==> src/rtl/uart_tx.sv <==
// uart_tx: FIFO-buffered UART transmitter, 8N1 LSB first; define UART_TX_PARITY_EN
// to insert a parity bit (sense set by PARITY_ODD) between bit 7 and the stop bit.
module uart_tx #(
  parameter int CLKS_PER_BIT = 868,
  parameter int FIFO_DEPTH   = 4,
  parameter bit PARITY_ODD   = 1'b0
) (
  input  logic       clk,
  input  logic       rst,
  input  logic       tx_dv,
  input  logic [7:0] tx_byte,
  output logic       tx_ready,
  output logic       tx,
  output logic       tx_busy,
  output logic       tx_done
);
  localparam int CW = $clog2(CLKS_PER_BIT);
  localparam int AW = $clog2(FIFO_DEPTH);
  localparam logic [CW-1:0] LAST = CW'(CLKS_PER_BIT - 1);
`ifdef UART_TX_PARITY_EN
  typedef enum logic [2:0] {S_IDLE, S_START, S_DATA, S_PARITY, S_STOP} state_t;
`else
  typedef enum logic [2:0] {S_IDLE, S_START, S_DATA, S_STOP} state_t;
  localparam bit unused_parity_odd = PARITY_ODD;
`endif
  state_t        state_q, state_d;
  logic [CW-1:0] clk_cnt_q, clk_cnt_d;
  logic [2:0]    bit_idx_q, bit_idx_d;
  logic [7:0]    data_q, data_d;
  logic          tx_q, tx_d, done_q, done_d;
  logic [7:0]    mem_q [FIFO_DEPTH];
  logic [AW-1:0] wr_q, rd_q;
  logic [AW:0]   cnt_q;
  logic          push, pop, empty, last;
  assign tx_ready = cnt_q != (AW+1)'(FIFO_DEPTH);
  assign push     = tx_dv && tx_ready;
  assign empty    = cnt_q == '0;
  assign last     = clk_cnt_q == LAST;
  assign tx       = tx_q;
  assign tx_busy  = state_q != S_IDLE;
  assign tx_done  = done_q;
  always_ff @(posedge clk)
    if (push) mem_q[wr_q] <= tx_byte;
  always_ff @(posedge clk or posedge rst)
    if (rst) begin
      wr_q      <= '0;
      rd_q      <= '0;
      cnt_q     <= '0;
      state_q   <= S_IDLE;
      clk_cnt_q <= '0;
      bit_idx_q <= '0;
      data_q    <= '0;
      tx_q      <= 1'b1;
      done_q    <= 1'b0;
    end else begin
      wr_q      <= wr_q + AW'(push);
      rd_q      <= rd_q + AW'(pop);
      cnt_q     <= cnt_q + (AW+1)'(push) - (AW+1)'(pop);
      state_q   <= state_d;
      clk_cnt_q <= clk_cnt_d;
      bit_idx_q <= bit_idx_d;
      data_q    <= data_d;
      tx_q      <= tx_d;
      done_q    <= done_d;
    end
  // The stop bit pops the next byte itself so queued frames run with no idle gap.
  always_comb begin
    state_d   = state_q;
    clk_cnt_d = last ? '0 : clk_cnt_q + 1'b1;
    bit_idx_d = bit_idx_q;
    data_d    = data_q;
    tx_d      = tx_q;
    done_d    = 1'b0;
    pop       = 1'b0;
    case (state_q)
      S_IDLE: begin
        clk_cnt_d = '0;
        tx_d      = 1'b1;
        if (!empty) begin
          pop     = 1'b1;
          data_d  = mem_q[rd_q];
          tx_d    = 1'b0;
          state_d = S_START;
        end
      end
      S_START:
        if (last) begin
          tx_d      = data_q[0];
          bit_idx_d = '0;
          state_d   = S_DATA;
        end
      S_DATA:
        if (last) begin
          if (bit_idx_q == 3'd7) begin
`ifdef UART_TX_PARITY_EN
            tx_d    = ^data_q ^ PARITY_ODD;
            state_d = S_PARITY;
`else
            tx_d    = 1'b1;
            state_d = S_STOP;
`endif
          end else begin
            bit_idx_d = bit_idx_q + 3'd1;
            tx_d      = data_q[bit_idx_d];
          end
        end
`ifdef UART_TX_PARITY_EN
      S_PARITY:
        if (last) begin
          tx_d    = 1'b1;
          state_d = S_STOP;
        end
`endif
      S_STOP:
        if (last) begin
          done_d = 1'b1;
          if (!empty) begin
            pop     = 1'b1;
            data_d  = mem_q[rd_q];
            tx_d    = 1'b0;
            state_d = S_START;
          end else begin
            state_d = S_IDLE;
          end
        end
      default: state_d = S_IDLE;
    endcase
  end
endmodule
==> config.mk <==
export PLATFORM = ihp-sg13g2
export DESIGN_NAME = uart_tx
export DESIGN_NICKNAME = d
export VERILOG_FILES = /design/src/rtl/uart_tx.sv
export SDC_FILE = /design/constraint.sdc
export NUM_CORES = 1
export LEC_CHECK = 0
export BUFFER_PORTS_ARGS = -buffer_cell sg13g2_buf_2
export CAP_MARGIN = 20
export CORE_MARGIN = 17
export CORE_UTILIZATION = 51
export DETAILED_ROUTE_END_ITERATION = 8
export PLACE_DENSITY = 0.81
export SYNTH_ARGS = -nofsm -noshare
export SYNTH_HDL_FRONTEND = slang
export SYNTH_SLANG_ARGS = --single-unit
==> constraint.sdc <==
create_clock -name clk -period 3.2 [get_ports clk]
set_clock_uncertainty 0.2 [all_clocks]
set_input_delay 0.16 -clock clk [delete_from_list [all_inputs] [get_ports clk]]
set_output_delay 0.16 -clock clk [all_outputs]
set_load 0.02 [all_outputs]
# Word level (Yosys, flattened, before mapping)
# Memory sizes are Yosys's and may differ from the RTL's.
# Cells that the tools add are included.
# Widths: inputs -> output; s select.
# totals
register_bits	33
latch_bits	0
ramBits	32
mem_bits_ro	0
inputBits	11
output_inout_bits	4
word_cells	73
n_memories	1
# memory_table
name	words	word_bits	read_ports	rd_clocked_by_memory_dff	wr	line_no	rtl
mem_q	4	8	1	0	1	31	logic [7:0] mem_q [FIFO_DEPTH];
# op_classes
add_sub_neg	6
mul	0
div	0
n_lt_le_gt_ge	1
eq_ne	13
shifts	0
n_mux	32
bitwise_logic	0
reduce_logical	11
# ops
op	n
$mux 3	8
$mux 10	2
$mux 8	2
$pmux 8 s2	1
$mux 1	14
$ne 2x2->1 const B	7
$pmux 3 s4	1
$add 10x1->10 const B	1
$eq 10x10->1 const B	1
$reduce_and 5->1	2
$eq 3x2->1 const B	2
$logic_not 3->1	2
$pmux 3 s2	1
$add 2x1->2	2
$lt 3x4->1 const B	1
$pmux 1 s4	1
$reduce_and 4->1	1
$reduce_bool 2->1	2
$reduce_bool 4->1	1
$add 3x1->3	1
$add 3x1->3 const B	1
$bmux 1 s3	1
$eq 3x1->1 const B	1
$eq 3x3->1 const B	1
6 further kinds	6

# Logic depth before layout (Yosys ltp)
# Gate-level depths: netlist of the first run.
# logic_depth
word_depth	6
mapped_depth	7
depth_no_buf	5

# Worst setup path before layout of the first run
# OpenSTA, ideal clock, no wires.
# synth_timing
path_kind	register to register
startpoint	register clk_cnt_q[0]
endpoint	register data_q[0]
setup_time_ps	122
arrival_time_ps	971
required_time_ps	2878
slack_ps	1907
stages_incl_launch_ff	7
path_buffers	1
period_less_slack_ps	1293
cell_sequence	dfrbpq_1 > nand2_2 > nor4_2 > a21oi_2 > nor2_2 > buf_8 > mux2_1
# synth_between
elab_chain_len	3
# synth_lines
element	line_no	rtl
from (decl)	27	logic [CW-1:0] clk_cnt_q, clk_cnt_d;
from (signal assigned)	60	clk_cnt_q <= clk_cnt_d;
$eq 10x10->1	38	assign last = clk_cnt_q == LAST;
$ne 2x2->1 (no source line)	-	
$reduce_and 2->1 (no source line)	-	
to (signal assigned)	62	data_q <= data_d;
to (decl)	29	logic [7:0] data_q, data_d;
# Every way passes these cells.
# A chain may end at the register's enable or synchronous reset.

# Worst setup path in the final report of the first run
# layout_timing
startpoint	register clk_cnt_q[0]
endpoint	register data_q[1]
# The elaborated chain is that of the path after synthesis.

==> out/results.tsv, run 1 <==
metric	value	unit
dp_hpwl	5.62	mm
period_needed	1.67	ns
path_cells	nand2_2, nor4_2, a21oi_2, nor2_2, buf_1, mux2_1	
nNetsFinal	334	
synth-simple-area-share	11.6	%
first_iter_violations	118	
timing_hold_violations_final	0	
fp.dieH	139	um
ys_seq_area_share	56.3	%
area_growth	15.4	%
p_seq_share	61.0	%
hold_ws	0.0900	ns
finalCritPeriodShare	52.1	%
wl_metal4	80	um
drv_fanout	1	
start_kind	flip-flop	
ir_drop	3.65	mV
antenna_found_initial	0	
grt_max_degree	17	
crit_path_end_kind	flip-flop	
insertion_delay	0.33	ns
layout.cells.non_filler	321	
dr.pass1.iters	4	
tap_cells	0	
max-cap-violations	0	
drc	0	
slowest_stage	dfrbpq_1	
grt_use_metal4	0	%
fp.dieW	139	um
p_clk_share	23.8	%
num_rows	27	
finalSetupTns	0	ns
metal2Wirelength	4.32	mm
grt_first_pass_wirelength	12.8	mm
postSynthCellCount	249	
worst_pin_slew	0.756	ns
io_pins	15	
layout.filler_cells	512	
dieArea	0.0192	mm2
clk_path_buf_depth	2	
core	0.0106	mm2
p_per_area	380	mW/mm2
drv_slew	0	
dp.cells	294	
root_buffer	buf_4	
swShare	17.8	%
status	finished, violations left	
rr_worst_depth	6	
drtAntennaViolNets	0	
gr-usage-metal3	9.44	%
routed_wirelength	7.74	mm
grtUsageTotal	5.95	%
synth_comb_area_leader	multiplexers	
h-tree-depth	4	
antenna_cells	0	
cts_tree	built	
hp-class	flip-flop to flip-flop	
start_util	52.4	%
synth_compound_area_share	3.38	%
ys_warn_count	1	
clkTransAtPathRegs	0.03	ns
p_leak	308	nW
synth_xor_xnor_area_share	4.17	%
yosysTopAreaCell	dfrbpq_1	
busiest_layer	Metal2	
gr-total-overflow	0	
wire_per_inst	24.1	um
synth-seq-cells	64	
worstPathArrival	1.67	ns
setup_viol	0	
max_freq	600	MHz
required	3.21	ns
gp_congestion	0.457	
metal3RoutedLength	3.33	mm
synth.top_cell.area_share	56.3	%
crit_fanout	8	
metal2_usage	15.0	%
cts_buffers	17	
muxShareOfSynthArea	20.5	%
failed_checks	fanout limit	
relSlewSlack	69.9	%
syn-cell-area	0.00557	mm2
grt_pass1_vias	2119	
cts_resized	0	
yosys-top-cells-area	dfrbpq_1, mux2_1, mux4_1	
clkSinkCount	64	
num_vias	1985	
pwr-share-comb	15.2	%
layout-drive-gt1-share	13.1	%
port_buffers	14	
vias_per_cell	6.18	
synthDistinctLibCells	31	
synth_area_per_cell	22.4	um2
timing_worst_setup_path_type	flip-flop to flip-flop	
slowest_delay	0.24	ns
rsz0062_at_grt	no	
whs_path_depth	2	
intPower	0.00201	W
power_switching	0.000436	W
-- power by group through the flow --
stage	clock (W)	sequential [W]	combinational, W
after floorplan	0	0.00147	0.000304
after global placement	0	0.00150	0.000348
after detailed placement	0	0.00150	0.000361
after CTS	0.000594	0.00149	0.000373
after global routing	0.000632	0.00151	0.000406
final	0.000583	0.00149	0.000371
-- routing by layer --
metal,up-vias,share of wire [%]
Metal5,-,0
Metal2,917,56
Metal3,19,43
Metal4,0,1.0
Metal1,1049,-
-- Yosys cell counts (all sizes together) --
cell type and n:
a21oi 6, a221oi 2, a22oi 5, and2 3, buf 12, dfrbpq 64
inv 15, mux2 44, mux4 9, nand2 14, nand2b 4, nand3 7
nand3b 1, nand4 6, nor2 21, nor3 6, nor4 6, o21ai 5
or2 2, tiehi 1, xnor2 10, xor2 6
-- metrics by stage --
step | util (%) | setup slack [ns] | cell area, um2 | total power (W)
finish | 60.5 | 1.53 | 6430 | 0.00245
CTS | 60.5 | 1.53 | 6430 | 0.00246
detailed placement | 55.3 | 1.55 | 5880 | 0.00187
floorplan | - | 1.91 | 5800 | 0.00177
global route | 60.5 | 1.42 | 6430 | 0.00255
global placement | 55.3 | 1.60 | 5880 | 0.00184
-- final cells by class --
class / count / area [um2] / share of cell area [%]
sequential: 64 / 3140 / 48.7
multi-input combinational: 157 / 2210 / 34.4
clock buffer: 17 / 392 / 6.09
timing repair buffer: 36 / 377 / 5.87
tie: 32 / 232 / 3.61
inverter: 15 / 81.6 / 1.27
-- state kept, by name (all words and copies together) (netlist names) --
| signal | cells |
|---|---|
| bit_idx_q | 3 |
| clk_cnt_q | 10 |
| cnt_q | 3 |
| data_q | 8 |
| mem_q | 32 |
| rd_q | 2 |
| state_q | 2 |
| tx | 1 |
| tx_done | 1 |
| wr_q | 2 |
-- critical path: cells and delay by family, from the launching register on --
family | cells | cell delay [ns]
and+or+nand+nor | 3 | 0.45
DFF | 1 | 0.24
buffers and inverters | 1 | 0.24
muxes | 1 | 0.21
AOI/OAI and AO/OA | 1 | 0.20
-- placed cells by master, fill, tap and decap left out, drive strengths merged --
cell type and instances:
a21oi 6, a221oi 2, a22oi 5, and2 3, buf 43, dfrbpq 64
dlygate4sd3 10, inv 15, mux2 44, mux4 9, nand2 14, nand2b 4
nand3 7, nand3b 1, nand4 6, nor2 21, nor3 6, nor4 6
o21ai 5, or2 2, tiehi 32, xnor2 10, xor2 6
-- final timing paths --
kind	startpoint	to	slack, ns
max	clk_cnt_q[0]$_DFF_PP0_	data_q[1]$_DFFE_PP0P_	1.53
min	state_q[1]$_DFFE_PP0P_	tx_done$_DFF_PP0_	0.09
max reg2reg	clk_cnt_q[0]$_DFF_PP0_	data_q[1]$_DFFE_PP0P_	1.53
min reg2reg	state_q[1]$_DFFE_PP0P_	tx_done$_DFF_PP0_	0.09
max in group asynchronous	rst	tx$_DFFE_PP1P_	1.98
min in group asynchronous	rst	data_q[5]$_DFFE_PP0P_	0.29
-- cell families after synthesis --
logic type / after synthesis
flip-flops: 64
multiplexers: 53
buffers and inverters: 27
AND/OR/NAND/NOR: 70
other: 1
XOR/XNOR: 16
AO/OA/AOI/OAI: 18
-- timing repair --
| action | in CTS | in global routing |
|---|---|---|
| hold buffers | 10 | 0 |
| setup buffers | 0 | 0 |
| hold endpoints to repair | 37 | 0 |
Power figures use the tool's default switching activity.
==> inputs of run 2 (changes only) <==
PLACE_DENSITY = 0.84   (was 0.81)
clock period = 1.35 ns   (was 3.2 ns; I/O delays follow)
==> out/results.tsv, run 2 (synthesis gave the netlist of run 1 again) <==
metric	value	unit	change
status	finished, violations left		
failed_checks	fanout limit, setup timing		
core	0.0106	mm2	unchanged
area_growth	23.4	%	
crit_buf_inv	2		+1
gp_congestion	0.454		-0.66%
hold_ws	0.0774	ns	-0.0126 ns
clk_path_buf_depth	2		unchanged
grtUsageTotal	6.25	%	+0.30 points
finalSetupTns	-0.0270	ns	-0.0270 ns
layout.filler_cells	487		-4.9%
relSlewSlack	89.3	%	+19 points
fp.dieW	139	um	unchanged
layout-drive-gt1-share	18.6	%	+5.5 points
drv_slew	0		unchanged
nNetsFinal	374		+12%
metal2Wirelength	4.67	mm	+8.0%
wire_per_inst	22.6	um	-6.2%
max-cap-violations	0		unchanged
fp.dieH	139	um	unchanged
final_common_cell	dfrbpq_1		
crit_path_end_kind	flip-flop		
p_leak	287	nW	-6.8%
rsz0062_at_grt	yes		
timing_hold_violations_final	0		unchanged
drv_fanout	1		unchanged
slowest_delay	0.19	ns	-0.05 ns
antenna_cells	0		unchanged
reg_top3	mem_q (32), clk_cnt_q (10), data_q (8)		
required	1.33	ns	-1.88 ns
grt_first_pass_wirelength	13.5	mm	+5.4%
grt_pass1_vias	2174		+2.6%
grt_max_degree	17		unchanged
io_pins	15		unchanged
crit_fanout	7		-1
crit_end	bit_idx_q[1]$_DFFE_PP0P_		
vias_per_cell	5.80		-6.2%
layout_common_cells	dfrbpq_1, mux2_1, buf_1		
antenna_found_initial	0		unchanged
dp_hpwl	5.80	mm	+3.2%
finalCritPeriodShare	102	%	+50 points
drc	0		unchanged
routed_wirelength	8.17	mm	+5.5%
worst_pin_slew	0.269	ns	-0.487 ns
start_kind	flip-flop		
largest_reg_flops	32		unchanged
slowest_stage	dfrbpq_1		
cts_tree	built		
r2r_start	clk_cnt_q[0]$_DFF_PP0_		
insertion_delay	0.33	ns	about the same
timing_worst_setup_path_type	flip-flop to flip-flop		
root_buffer	buf_4		
wl_metal4	118	um	+48%
ir_drop	5.33	mV	+46%
dr.pass1.iters	4		unchanged
clkSinkCount	64		unchanged
h-tree-depth	4		unchanged
port_buffers	14		unchanged
first_iter_violations	76		-36%
max_freq	726	MHz	+21%
path_cells	nand2_2, nor4_2, buf_1, buf_1, and2_2, nand3_1, a221oi_1		
start_util	52.4	%	unchanged
dieArea	0.0192	mm2	unchanged
drtAntennaViolNets	0		unchanged
clkTransAtPathRegs	0.03	ns	about the same
p_per_area	852	mW/mm2	+120%
r2r-end	bit_idx_q[1]$_DFFE_PP0P_		
num_vias	2093		+5.4%
reg2reg_setup_slack	-0.03	ns	-1.56 ns
whs_path_depth	1		-1
regMostFlops	mem_q		
num_rows	27		unchanged
rr_worst_depth	7		+1
tap_cells	0		unchanged
worst-path-stages	7		+1
metal3RoutedLength	3.38	mm	+1.3%
gr-total-overflow	0		unchanged
worstPathArrival	1.36	ns	-0.31 ns
period_needed	1.38	ns	-0.289 ns
hp-class	flip-flop to flip-flop		
cp-startpoint	clk_cnt_q[0]$_DFF_PP0_		
cp_top_family	simple AND/OR/NAND/NOR gates		
cts_buffers	17		unchanged
layout_setup_ws	-0.0270	ns	-1.56 ns
setup_viol	1		+1
path_common_cell	buf_1		
==> run 2: cell types whose count changed in the layout (fill, tap and decap cells not counted), moves of 4 or more <==
cell,previous run,this run
buf_1,12,35
buf_4,1,6
buf_2,14,22
buf_8,16,20
==> run 2: layout make-up <==
cell class	count	area, um2	share of cell area (%)
Timing Repair Buffer	76	784	11.4
Sequential cell	64	3140	45.6
Multi-Input combinational cell	157	2250	32.7
Tie cell	32	232	3.38
Inverter	15	81.6	1.19
Clock buffer	17	392	5.70
==> run 2: per-layer routing <==
metal	up-vias	GRT usage (%)	part of all wire (%)
Metal5	-	0	0
Metal4	0	0	1.4
Metal3	21	9.40	41
Metal2	943	16.5	57
Metal1	1129	-	-
==> run 2: how the worst min path moves through the flow <==
| stage | slack (ns) | endpoint | startpoint |
|---|---|---|---|
| 2_1_floorplan | -0.02 | cnt_q[2]$_DFF_PP0_ | tx_dv |
| 3_3_place_gp | 0.07 | rd_q[1]$_DFF_PP0_ | rd_q[1]$_DFF_PP0_ |
| 3_5_place_dp | 0.08 | rd_q[1]$_DFF_PP0_ | rd_q[1]$_DFF_PP0_ |
| 4_1_cts | 0.09 | rd_q[1]$_DFF_PP0_ | rd_q[1]$_DFF_PP0_ |
| 5_1_grt | 0.10 | rd_q[1]$_DFF_PP0_ | rd_q[1]$_DFF_PP0_ |
| 6_report | 0.08 | rd_q[1]$_DFF_PP0_ | rd_q[1]$_DFF_PP0_ |
==> run 2: timing repair <==
action                                  4_1_cts  5_1_grt
hold endpoints to repair                     42        0
setup buffers                                 3       10
pin swaps                                     3        9
hold buffers                                 10        0
endpoints found under the setup margin       13       22
gates resized for setup                       3       16
==> run 2: through the flow <==
stage | worst slack (ns) | cell area [um2] | util (%) | std cells | total power (W)
after floorplan | 0.0573 | 5800 | - | 280 | 0.00419
after CTS | 0.00527 | 6720 | 63.2 | 351 | 0.00589
after detailed placement | -0.0561 | 6130 | 57.6 | 321 | 0.00447
after global placement | -0.0248 | 6130 | 57.6 | 321 | 0.00442
after global routing | -0.0953 | 6880 | 64.7 | 361 | 0.00612
final | -0.0270 | 6880 | 64.7 | 361 | 0.00586
==> run 2: power breakdown <==
group | internal [W] | switching, W | total [W]
logic | 0.000609 | 0.000366 | 0.000976
registers | 0.00331 | 0.000185 | 0.00350
clock network | 0.000890 | 0.000499 | 0.00139
total | 0.00481 | 0.00105 | 0.00586
